### src/rtl/anim_frame_scheduler_if.sv
// anim_frame_scheduler_if: game-FSM side bundle for the LED frame scheduler (status, animation queue, frame outputs).
interface anim_frame_scheduler_if #(
    parameter int HOLD_W = 8
);
    logic              stat_we;
    logic [63:0]       stat_a;
    logic [63:0]       stat_b;
    logic              anim_valid;
    logic              anim_ready;
    logic [63:0]       anim_a;
    logic [63:0]       anim_b;
    logic [HOLD_W-1:0] anim_hold;
    logic              flush;
    logic [63:0]       frame_a;
    logic [63:0]       frame_b;
    logic              playing;
    logic              anim_done;
    logic [1:0]        queue_cnt;

    modport master (
        output stat_we, stat_a, stat_b, anim_valid, anim_a, anim_b, anim_hold, flush,
        input  anim_ready, frame_a, frame_b, playing, anim_done, queue_cnt
    );
    modport slave (
        input  stat_we, stat_a, stat_b, anim_valid, anim_a, anim_b, anim_hold, flush,
        output anim_ready, frame_a, frame_b, playing, anim_done, queue_cnt
    );
endinterface

### src/rtl/anim_frame_scheduler.sv
// anim_frame_scheduler: plays queued timed animation frame pairs on two LED panels, else shows status frames.
module anim_frame_scheduler #(
    parameter int TICK_DIV = 50000,
    parameter int HOLD_W   = 8
) (
    input logic                   clk,
    input logic                   reset,
    anim_frame_scheduler_if.slave bus
);
    localparam int PW = TICK_DIV > 1 ? $clog2(TICK_DIV) : 1;
    localparam logic [PW-1:0] PRE_MAX = PW'(TICK_DIV - 1);

    typedef enum logic {IDLE, PLAY} state_t;
    typedef struct packed {
        logic [63:0]       a;
        logic [63:0]       b;
        logic [HOLD_W-1:0] hold;
    } ent_t;

    state_t            state_q, state_d;
    ent_t              mem_q [2];
    ent_t              in_ent, head;
    logic              rd_q, rd_d, wr_q, wr_d;
    logic [1:0]        cnt_q, cnt_d;
    logic [PW-1:0]     pre_q, pre_d;
    logic [HOLD_W-1:0] rem_q, rem_d;
    logic [63:0]       stat_a_q, stat_a_d, stat_b_q, stat_b_d;
    logic [63:0]       frame_a_q, frame_a_d, frame_b_q, frame_b_d;
    logic              playing_q, playing_d, done_q, done_d;
    logic              push, pop, tick, last;

    assign bus.anim_ready = cnt_q != 2'd2 && !bus.flush;
    assign bus.frame_a    = frame_a_q;
    assign bus.frame_b    = frame_b_q;
    assign bus.playing    = playing_q;
    assign bus.anim_done  = done_q;
    assign bus.queue_cnt  = cnt_q;

    always_comb begin
        push   = bus.anim_valid && bus.anim_ready;
        in_ent = '{a: bus.anim_a, b: bus.anim_b,
                   hold: bus.anim_hold == '0 ? HOLD_W'(1) : bus.anim_hold};
        tick   = state_q == PLAY && pre_q == PRE_MAX;
        last   = tick && rem_q == HOLD_W'(1);
        // an entry pushed on the completing edge may be popped straight through
        pop    = !bus.flush && ((state_q == IDLE && cnt_q != 2'd0) ||
                                (last && (cnt_q != 2'd0 || push)));
        head   = cnt_q != 2'd0 ? mem_q[rd_q] : in_ent;
    end

    always_comb begin
        state_d   = state_q;
        pre_d     = pre_q;
        rem_d     = rem_q;
        frame_a_d = frame_a_q;
        frame_b_d = frame_b_q;
        rd_d      = rd_q ^ pop;
        wr_d      = wr_q ^ push;
        cnt_d     = cnt_q + 2'(push) - 2'(pop);
        stat_a_d  = bus.stat_we ? bus.stat_a : stat_a_q;
        stat_b_d  = bus.stat_we ? bus.stat_b : stat_b_q;
        done_d    = last && !bus.flush;
        if (bus.flush) begin
            state_d   = IDLE;
            cnt_d     = 2'd0;
            rd_d      = 1'b0;
            wr_d      = 1'b0;
            pre_d     = '0;
            rem_d     = '0;
            frame_a_d = stat_a_d;
            frame_b_d = stat_b_d;
        end else if (pop) begin
            state_d   = PLAY;
            pre_d     = '0;
            rem_d     = head.hold;
            frame_a_d = head.a;
            frame_b_d = head.b;
        end else if (last || state_q == IDLE) begin
            state_d   = IDLE;
            pre_d     = '0;
            rem_d     = '0;
            frame_a_d = stat_a_q;
            frame_b_d = stat_b_q;
        end else begin
            pre_d = tick ? '0 : pre_q + PW'(1);
            rem_d = tick && rem_q != '0 ? rem_q - HOLD_W'(1) : rem_q;
        end
        playing_d = state_d == PLAY;
    end

    always_ff @(posedge clk) begin
        if (reset) begin
            state_q   <= IDLE;
            mem_q     <= '{default: '0};
            rd_q      <= 1'b0;
            wr_q      <= 1'b0;
            cnt_q     <= 2'd0;
            pre_q     <= '0;
            rem_q     <= '0;
            stat_a_q  <= '0;
            stat_b_q  <= '0;
            frame_a_q <= '0;
            frame_b_q <= '0;
            playing_q <= 1'b0;
            done_q    <= 1'b0;
        end else begin
            if (push) mem_q[wr_q] <= in_ent;
            state_q   <= state_d;
            rd_q      <= rd_d;
            wr_q      <= wr_d;
            cnt_q     <= cnt_d;
            pre_q     <= pre_d;
            rem_q     <= rem_d;
            stat_a_q  <= stat_a_d;
            stat_b_q  <= stat_b_d;
            frame_a_q <= frame_a_d;
            frame_b_q <= frame_b_d;
            playing_q <= playing_d;
            done_q    <= done_d;
        end
    end
endmodule

### src/flat_wrapper.sv
// flat-port wrapper written by rule: the top's interface ports become plain ports
module anim_frame_scheduler_flat 
#(
    parameter int TICK_DIV = 50000,
    parameter int HOLD_W   = 8
)
  (clk, reset, bus_stat_we, bus_stat_a, bus_stat_b, bus_anim_valid, bus_anim_a, bus_anim_b, bus_anim_hold, bus_flush, bus_anim_ready, bus_frame_a, bus_frame_b, bus_playing, bus_anim_done, bus_queue_cnt);
  anim_frame_scheduler_if #(.HOLD_W(HOLD_W)) bus_i ();
  input logic clk;
  input logic reset;
  input wire logic [$bits(bus_i.stat_we)-1:0] bus_stat_we;
  input wire logic [$bits(bus_i.stat_a)-1:0] bus_stat_a;
  input wire logic [$bits(bus_i.stat_b)-1:0] bus_stat_b;
  input wire logic [$bits(bus_i.anim_valid)-1:0] bus_anim_valid;
  input wire logic [$bits(bus_i.anim_a)-1:0] bus_anim_a;
  input wire logic [$bits(bus_i.anim_b)-1:0] bus_anim_b;
  input wire logic [$bits(bus_i.anim_hold)-1:0] bus_anim_hold;
  input wire logic [$bits(bus_i.flush)-1:0] bus_flush;
  output wire logic [$bits(bus_i.anim_ready)-1:0] bus_anim_ready;
  output wire logic [$bits(bus_i.frame_a)-1:0] bus_frame_a;
  output wire logic [$bits(bus_i.frame_b)-1:0] bus_frame_b;
  output wire logic [$bits(bus_i.playing)-1:0] bus_playing;
  output wire logic [$bits(bus_i.anim_done)-1:0] bus_anim_done;
  output wire logic [$bits(bus_i.queue_cnt)-1:0] bus_queue_cnt;
  assign bus_i.stat_we = bus_stat_we;
  assign bus_i.stat_a = bus_stat_a;
  assign bus_i.stat_b = bus_stat_b;
  assign bus_i.anim_valid = bus_anim_valid;
  assign bus_i.anim_a = bus_anim_a;
  assign bus_i.anim_b = bus_anim_b;
  assign bus_i.anim_hold = bus_anim_hold;
  assign bus_i.flush = bus_flush;
  assign bus_anim_ready = bus_i.anim_ready;
  assign bus_frame_a = bus_i.frame_a;
  assign bus_frame_b = bus_i.frame_b;
  assign bus_playing = bus_i.playing;
  assign bus_anim_done = bus_i.anim_done;
  assign bus_queue_cnt = bus_i.queue_cnt;
  anim_frame_scheduler #(.TICK_DIV(TICK_DIV), .HOLD_W(HOLD_W)) u_core (.clk(clk), .reset(reset), .bus(bus_i));
endmodule
### config.mk
export PLATFORM = asap7
export DESIGN_NAME = anim_frame_scheduler_flat
export DESIGN_NICKNAME = d
export VERILOG_FILES = /design/src/rtl/anim_frame_scheduler_if.sv /design/src/rtl/anim_frame_scheduler.sv /design/src/flat_wrapper.sv
export SDC_FILE = /design/constraint.sdc
export NUM_CORES = 1
export LEC_CHECK = 0
export ABC_CLOCK_PERIOD_IN_PS = 445
export BUFFER_PORTS_ARGS = -buffer_cell BUFx3_ASAP7_75t_R
export CAP_MARGIN = 20
export CORE_MARGIN = 1
export CORE_UTILIZATION = 35
export CORNER = TC
export CTS_BUF_LIST = BUFx4_ASAP7_75t_R
export DETAILED_ROUTE_END_ITERATION = 6
export GPL_TIMING_DRIVEN = 1
export HOLD_SLACK_MARGIN = 3.0
export PLACE_DENSITY = 0.62
export SYNTH_ARGS = -nofsm -noshare
export SYNTH_HDL_FRONTEND = slang
export SYNTH_SLANG_ARGS = --single-unit
export TNS_END_PERCENT = 50
### constraint.sdc
# times in ps, capacitances in fF
create_clock -name clk -period 445 [get_ports clk]
set_input_delay 44.5 -clock clk [delete_from_list [all_inputs] [get_ports clk]]
set_output_delay 44.5 -clock clk [all_outputs]
set_load 10 [all_outputs]
### After elaboration in Yosys (flattened, before gate mapping)

Cells that the tools add are included.

* register bits after elaboration: 558
* bits in latches: 0
* bits in writable memories: 0
* memory bits (read-only): 0
* input bits: 269
* output and inout port bits: 133
* logic and storage cells: 75
* memories kept: 0

* add/sub/neg operators: 4
* multipliers: 0
* div/mod/pow operators: 0
* $lt $le $gt $ge: 3
* equality and inequality tests: 3
* shift operators: 0
* muxes and demuxes: 21
* bitwise logic cells: 5
* reduce and logical (&&, ||, !) cells: 22

Operator list (count)
* 2-to-1 mux 136 bit: 5
* 2-to-1 mux 64 bit: 8
* bitwise mux 272 bit: 1
* demux 136 bit (select 1 bit): 1
* 2-to-1 mux 8 bit: 4
* adder 16 x 1 -> 16 bit (second input constant): 1
* equality test 16 bit (second input constant): 1
* logical AND 1 bit: 10
* equality test 8 x 1 -> 1 bit (second input constant): 1
* zero test 8 bit: 1
* nonzero test 8 bit: 1
* subtractor 8 x 1 -> 8 bit (second input constant): 1
* nonzero test 3 bit: 2
* OR reduction 5 bit: 1
* greater-or-equal comparator 2 bit (second input constant): 2
* inverter 1 -> 2 bit: 2
* nonzero test 2 bit: 2
* logical OR 1 bit: 3
* adder 2 x 1 -> 2 bit: 1
* < comparator 2 x 1 -> 1 bit (second input constant): 1
* 2-to-1 mux 1 bit: 2
* != test 2 bit (second input constant): 1
* OR reduction 2 bit: 1
* subtractor 2 x 1 -> 2 bit: 1
* 3 further kinds: 4

### Logic depth before layout (Yosys ltp)

* depth in word-level cells: 9
* mapped depth: 9
* gate-level depth less buffers: 6

### Worst setup path before layout

Ideal clock, no wire load.

* kind: register -> register
* start point: reg u_core.cnt_q[0] (netlist: u_core.bus.queue_cnt[0])
* end point: reg u_core.frame_b_q[50] (netlist: u_core.bus.frame_b[50])
* library setup time: 18.0 ps
* arrival: 355.4 ps
* data required time: 427.0 ps
* slack: 71.7 ps
* cell stages (with the launch flop): 9
* buffers on the path: 2
* clock period less this slack: 373.3 ps
* path through: DFFHQNx1 INVx1 OA211x2 AND5x2 BUFx3 BUFx2 OR3x1 OA211x2 OA21x2

* cells in the longest elaborated chain, start to end: 9
* elaborated cells between the ends (all ways): 13
* those cells by class: eq/ne (1); mux (3); reduce/logical (9)

Ends and longest elaborated chain
* start: declaration: line anim_frame_scheduler.sv:24 `logic [1:0] cnt_q, cnt_d;`
* start signal: assignment: line anim_frame_scheduler.sv:111 `cnt_q <= cnt_d;`
* != test 2 bit: line anim_frame_scheduler.sv:32 `assign bus.anim_ready = cnt_q != 2'd2 && !bus.flush;`
* logical AND 1 bit: line anim_frame_scheduler.sv:32
* logical AND 1 bit: line anim_frame_scheduler.sv:40 `push = bus.anim_valid && bus.anim_ready;`
* logical OR 1 bit: line anim_frame_scheduler.sv:47 `(last && (cnt_q != 2'd0 || push)));`
* logical AND 1 bit: line anim_frame_scheduler.sv:47
* logical OR 1 bit: line anim_frame_scheduler.sv:46 `pop = !bus.flush && ((state_q == IDLE && cnt_q != 2'd0) ||`
* logical AND 1 bit: line anim_frame_scheduler.sv:46
* 2-to-1 mux 64 bit: line anim_frame_scheduler.sv:72 `end else if (pop) begin`
* 2-to-1 mux 64 bit: line anim_frame_scheduler.sv:63 `if (bus.flush) begin`
* end signal: assignment: line anim_frame_scheduler.sv:117 `frame_b_q <= frame_b_d;`
* end: declaration: line anim_frame_scheduler.sv:28 `logic [63:0] frame_a_q, frame_a_d, frame_b_q, frame_b_d;`

Parallel ways exist; a longest one is shown, timed or not.
A chain may end at the register's enable or synchronous reset.

### Final worst setup path

* start point: reg u_core.cnt_q[0] (netlist: u_core.bus.queue_cnt[0])
* end point: reg u_core.frame_b_q[59] (netlist: u_core.bus.frame_b[59])

Same word-level chain as after synthesis.

==> impl_metrics.json <==
{
  "hold_viol": 0,
  "grt_overflow": 0,
  "seqCellArea_um2": 162.8,
  "clk_latency_ps": 119,
  "dieHeight_um": 36.45,
  "drive_above_1_share_pct": 54.14,
  "synth_area_leaders": "DFFHQNx1 (39%), OA211x2 (15%), NAND2x1 (12%)",
  "drtAntennaViolNets": 0,
  "wl_per_cell_um": 2.355,
  "n_antenna_cell": 0,
  "ys_seq_area_share_pct": 39.17,
  "pwr_density_cell_mw_per_mm2": 6667,
  "design_area_um2": 547.2,
  "critical_path_class": "flip-flop to flip-flop",
  "vdd_ir_drop_max_mv": 1.935,
  "vias_per_cell": 7.141,
  "numCtsBuffers": 105,
  "place_ws_ps": 26.31,
  "clock_skew_ps": 9.657,
  "cts_sinks": 558,
  "syn-instance-count": 3392,
  "place_congestion": 0.5450,
  "drv_slew": 110,
  "maxCapViolCount": 0,
  "final_cell_mix": "BUFx2 (1141), DFFHQNx1 (556), NAND2x1 (553), OA211x2 (541), BUFx3 (441)",
  "grtUsageTotal_pct": 10.52,
  "vias": 37074,
  "syn_to_final_growth_pct": 31.74,
  "netlist_area_um2": 415.4,
  "start_kind": "flip-flop",
  "drt_iter0_markers": 705,
  "finalCritPeriodShare_pct": 117.8,
  "ys_warn_count": 1,
  "grtUsagem3_pct": 21.93,
  "use_m4_pct": 2.566,
  "tightest_slew_ps": 471.0,
  "hpwl_um": 7007,
  "syn_avg_cell_area_um2": 0.1225,
  "finalCriticalPeriod_ps": 524.4,
  "htree_levels": 3,
  "final_common_cell": "BUFx2",
  "core_area_mm2": 0.001180,
  "cp.arrival_ps": 632,
  "ios": 402,
  "synth_nets": 3661,
  "grt_pass1_wl_um": 17800,
  "start_util_pct": 35.21,
  "first_pass_iters": 4,
  "ctsLongestPathBuffers": 3,
  "ys_types": 33,
  "synth_top_area_share_pct": 39.17,
  "cp.required_ps": 552,
  "die_width_um": 36.45,
  "rows": 127,
  "path_max_fanout": 145,
  "multi_input_area_um2": 210.9,
  "cts_tree": "done",
  "synth_seq_cells": 558,
  "top_usage_layer": "M2",
  "timing.final.ws_setup_ps": -79.37,
  "nets": 5063,
  "failed_checks": "max-slew violations, negative setup slack",
  "hold_path.class": "input pin to flip-flop",
  "setup_viol": 40,
  "max_freq_ghz": 1.907,
  "power.leakage_nw": 530.3,
  "port_buffers": 401,
  "drt_wl_total_um": 12230,
  "clkSlewWorstSetupHoldPaths_ps": 18,
  "first_global_vias": 32925,
  "fill_cells": 5852,
  "drc": 0,
  "synth_top_area_cell": "DFFHQNx1",
  "dieArea_mm2": 0.001328,
  "status": "finished, violations left",
  "relSlewSlack_pct": -47.19,
  "root_buffer": "BUFx4",
  "grt_max_degree": 146,
  "dpl_cell_area_um2": 445.9,
  "grtUsagem2_pct": 23.98,
  "critPathCaptureType": "flip-flop"
}
## layout make-up
cell class | count | area share [%]
Sequential cell | 558 | 29.75
Multi-Input combinational cell | 2101 | 38.54
Inverter | 408 | 3.283
Clock inverter | 24 | 0.2718
Timing Repair Buffer | 1620 | 23.42
Clock buffer | 163 | 3.040
Tap cell | 318 | 1.695
## cell families after synthesis
kind of cell / after synthesis / synth area share, %
and+or+nand+nor: 1001 / 21.74
buffers and inverters: 733 / 10.06
DFF: 558 / 39.17
AOI/OAI and AO/OA: 1095 / 28.84
xor gates and xnor gates: 5 / 0.1966
## power by group
part	total, W	internal, W	switching (W)
clock network	0.00124	0.000659	0.000584
logic	0.000781	0.000400	0.000380
registers	0.00162	0.00157	0.0000492
## cell usage after synthesis
cell type and number:
DFFHQNx1 558, NAND2x1 553, OA211x2 541, INVx1 407, BUFx2 314, OA21x2 255, AO21x1 149, NOR2x1 132
OR3x1 131, OAI21x1 125, OR4x1 124, AND2x2 16, AND3x1 16, AO32x1 13, BUFx3 10, OR2x2 8
AOI21x1 7, AND4x1 5, AND5x1 5, AO22x1 4, NOR3x1 3, OR5x1 3, XNOR2x2 3, AND3x2 1
AND4x2 1, AND5x2 1, AOI211x1 1, BUFx6f 1, INVx2 1, NAND3x1 1, NOR2x2 1, XNOR2x1 1
XOR2x2 1
## flip-flops by register name (all words and copies together), names as in the netlist
| register | cells |
|---|---|
| u_core.bus.anim_done | 1 |
| u_core.state_q | 1 |
| u_core.bus.queue_cnt | 2 |
| u_core.stat_b_q | 64 |
| u_core.bus.frame_b | 64 |
| u_core.pre_q | 16 |
| u_core.rem_q | 8 |
| u_core.bus.frame_a | 64 |
| u_core.stat_a_q | 64 |
| u_core.wr_q | 1 |
| u_core.mem_q | 272 |
| u_core.rd_q | 1 |
## per-stage QoR
step	TNS, ps	total power [W]	utilization (%)	instances	hold slack (ps)
global route	-2416	0.003755	46.39	5192	2.694
CTS	0	0.003605	44.36	4863	-45.99
global placement	0	0.002275	37.80	3864	68.91
floorplan	0	0.002124	-	3392	63.90
finish	-2023	0.003648	46.39	5192	15.85
detailed placement	0	0.002277	37.80	3864	68.79
## final timing paths
path | depth (start not counted) | slack (ps) | endpoint | startpoint
setup / recovery | 6 | -79 | u_core.bus.frame_b[59] | u_core.bus.queue_cnt[0]
hold / removal | 7 | 16 | u_core.stat_a_q[14] | bus_stat_a[14]
setup reg to reg | 6 | -79 | u_core.bus.frame_b[59] | u_core.bus.queue_cnt[0]
hold reg to reg | 2 | 69 | u_core.pre_q[4] | u_core.pre_q[4]
## routing by layer
layer / vias up / wire [um]
M1: 14429 / -
M2: 19907 / 4518
M3: 2268 / 6054
M4: 468 / 1180
M5: 2 / 474
M6: 0 / 0
M7: - / 0
## worst max-delay path, cell delays in order, from the launching register on
cell and delay [ps]:
DFFHQNx1 74, NAND2x1 29, BUFx24 39, OA211x2 138, AO21x1 30, OA211x2 33
OA21x2 24
## timing repair
action	4_1_cts	5_1_grt
setup buffers	0	0
hold buffers	812	329
endpoints found under the setup margin	0	0
hold endpoints to repair	536	226
gates resized for setup	0	0
Power figures use the tool's default switching activity.
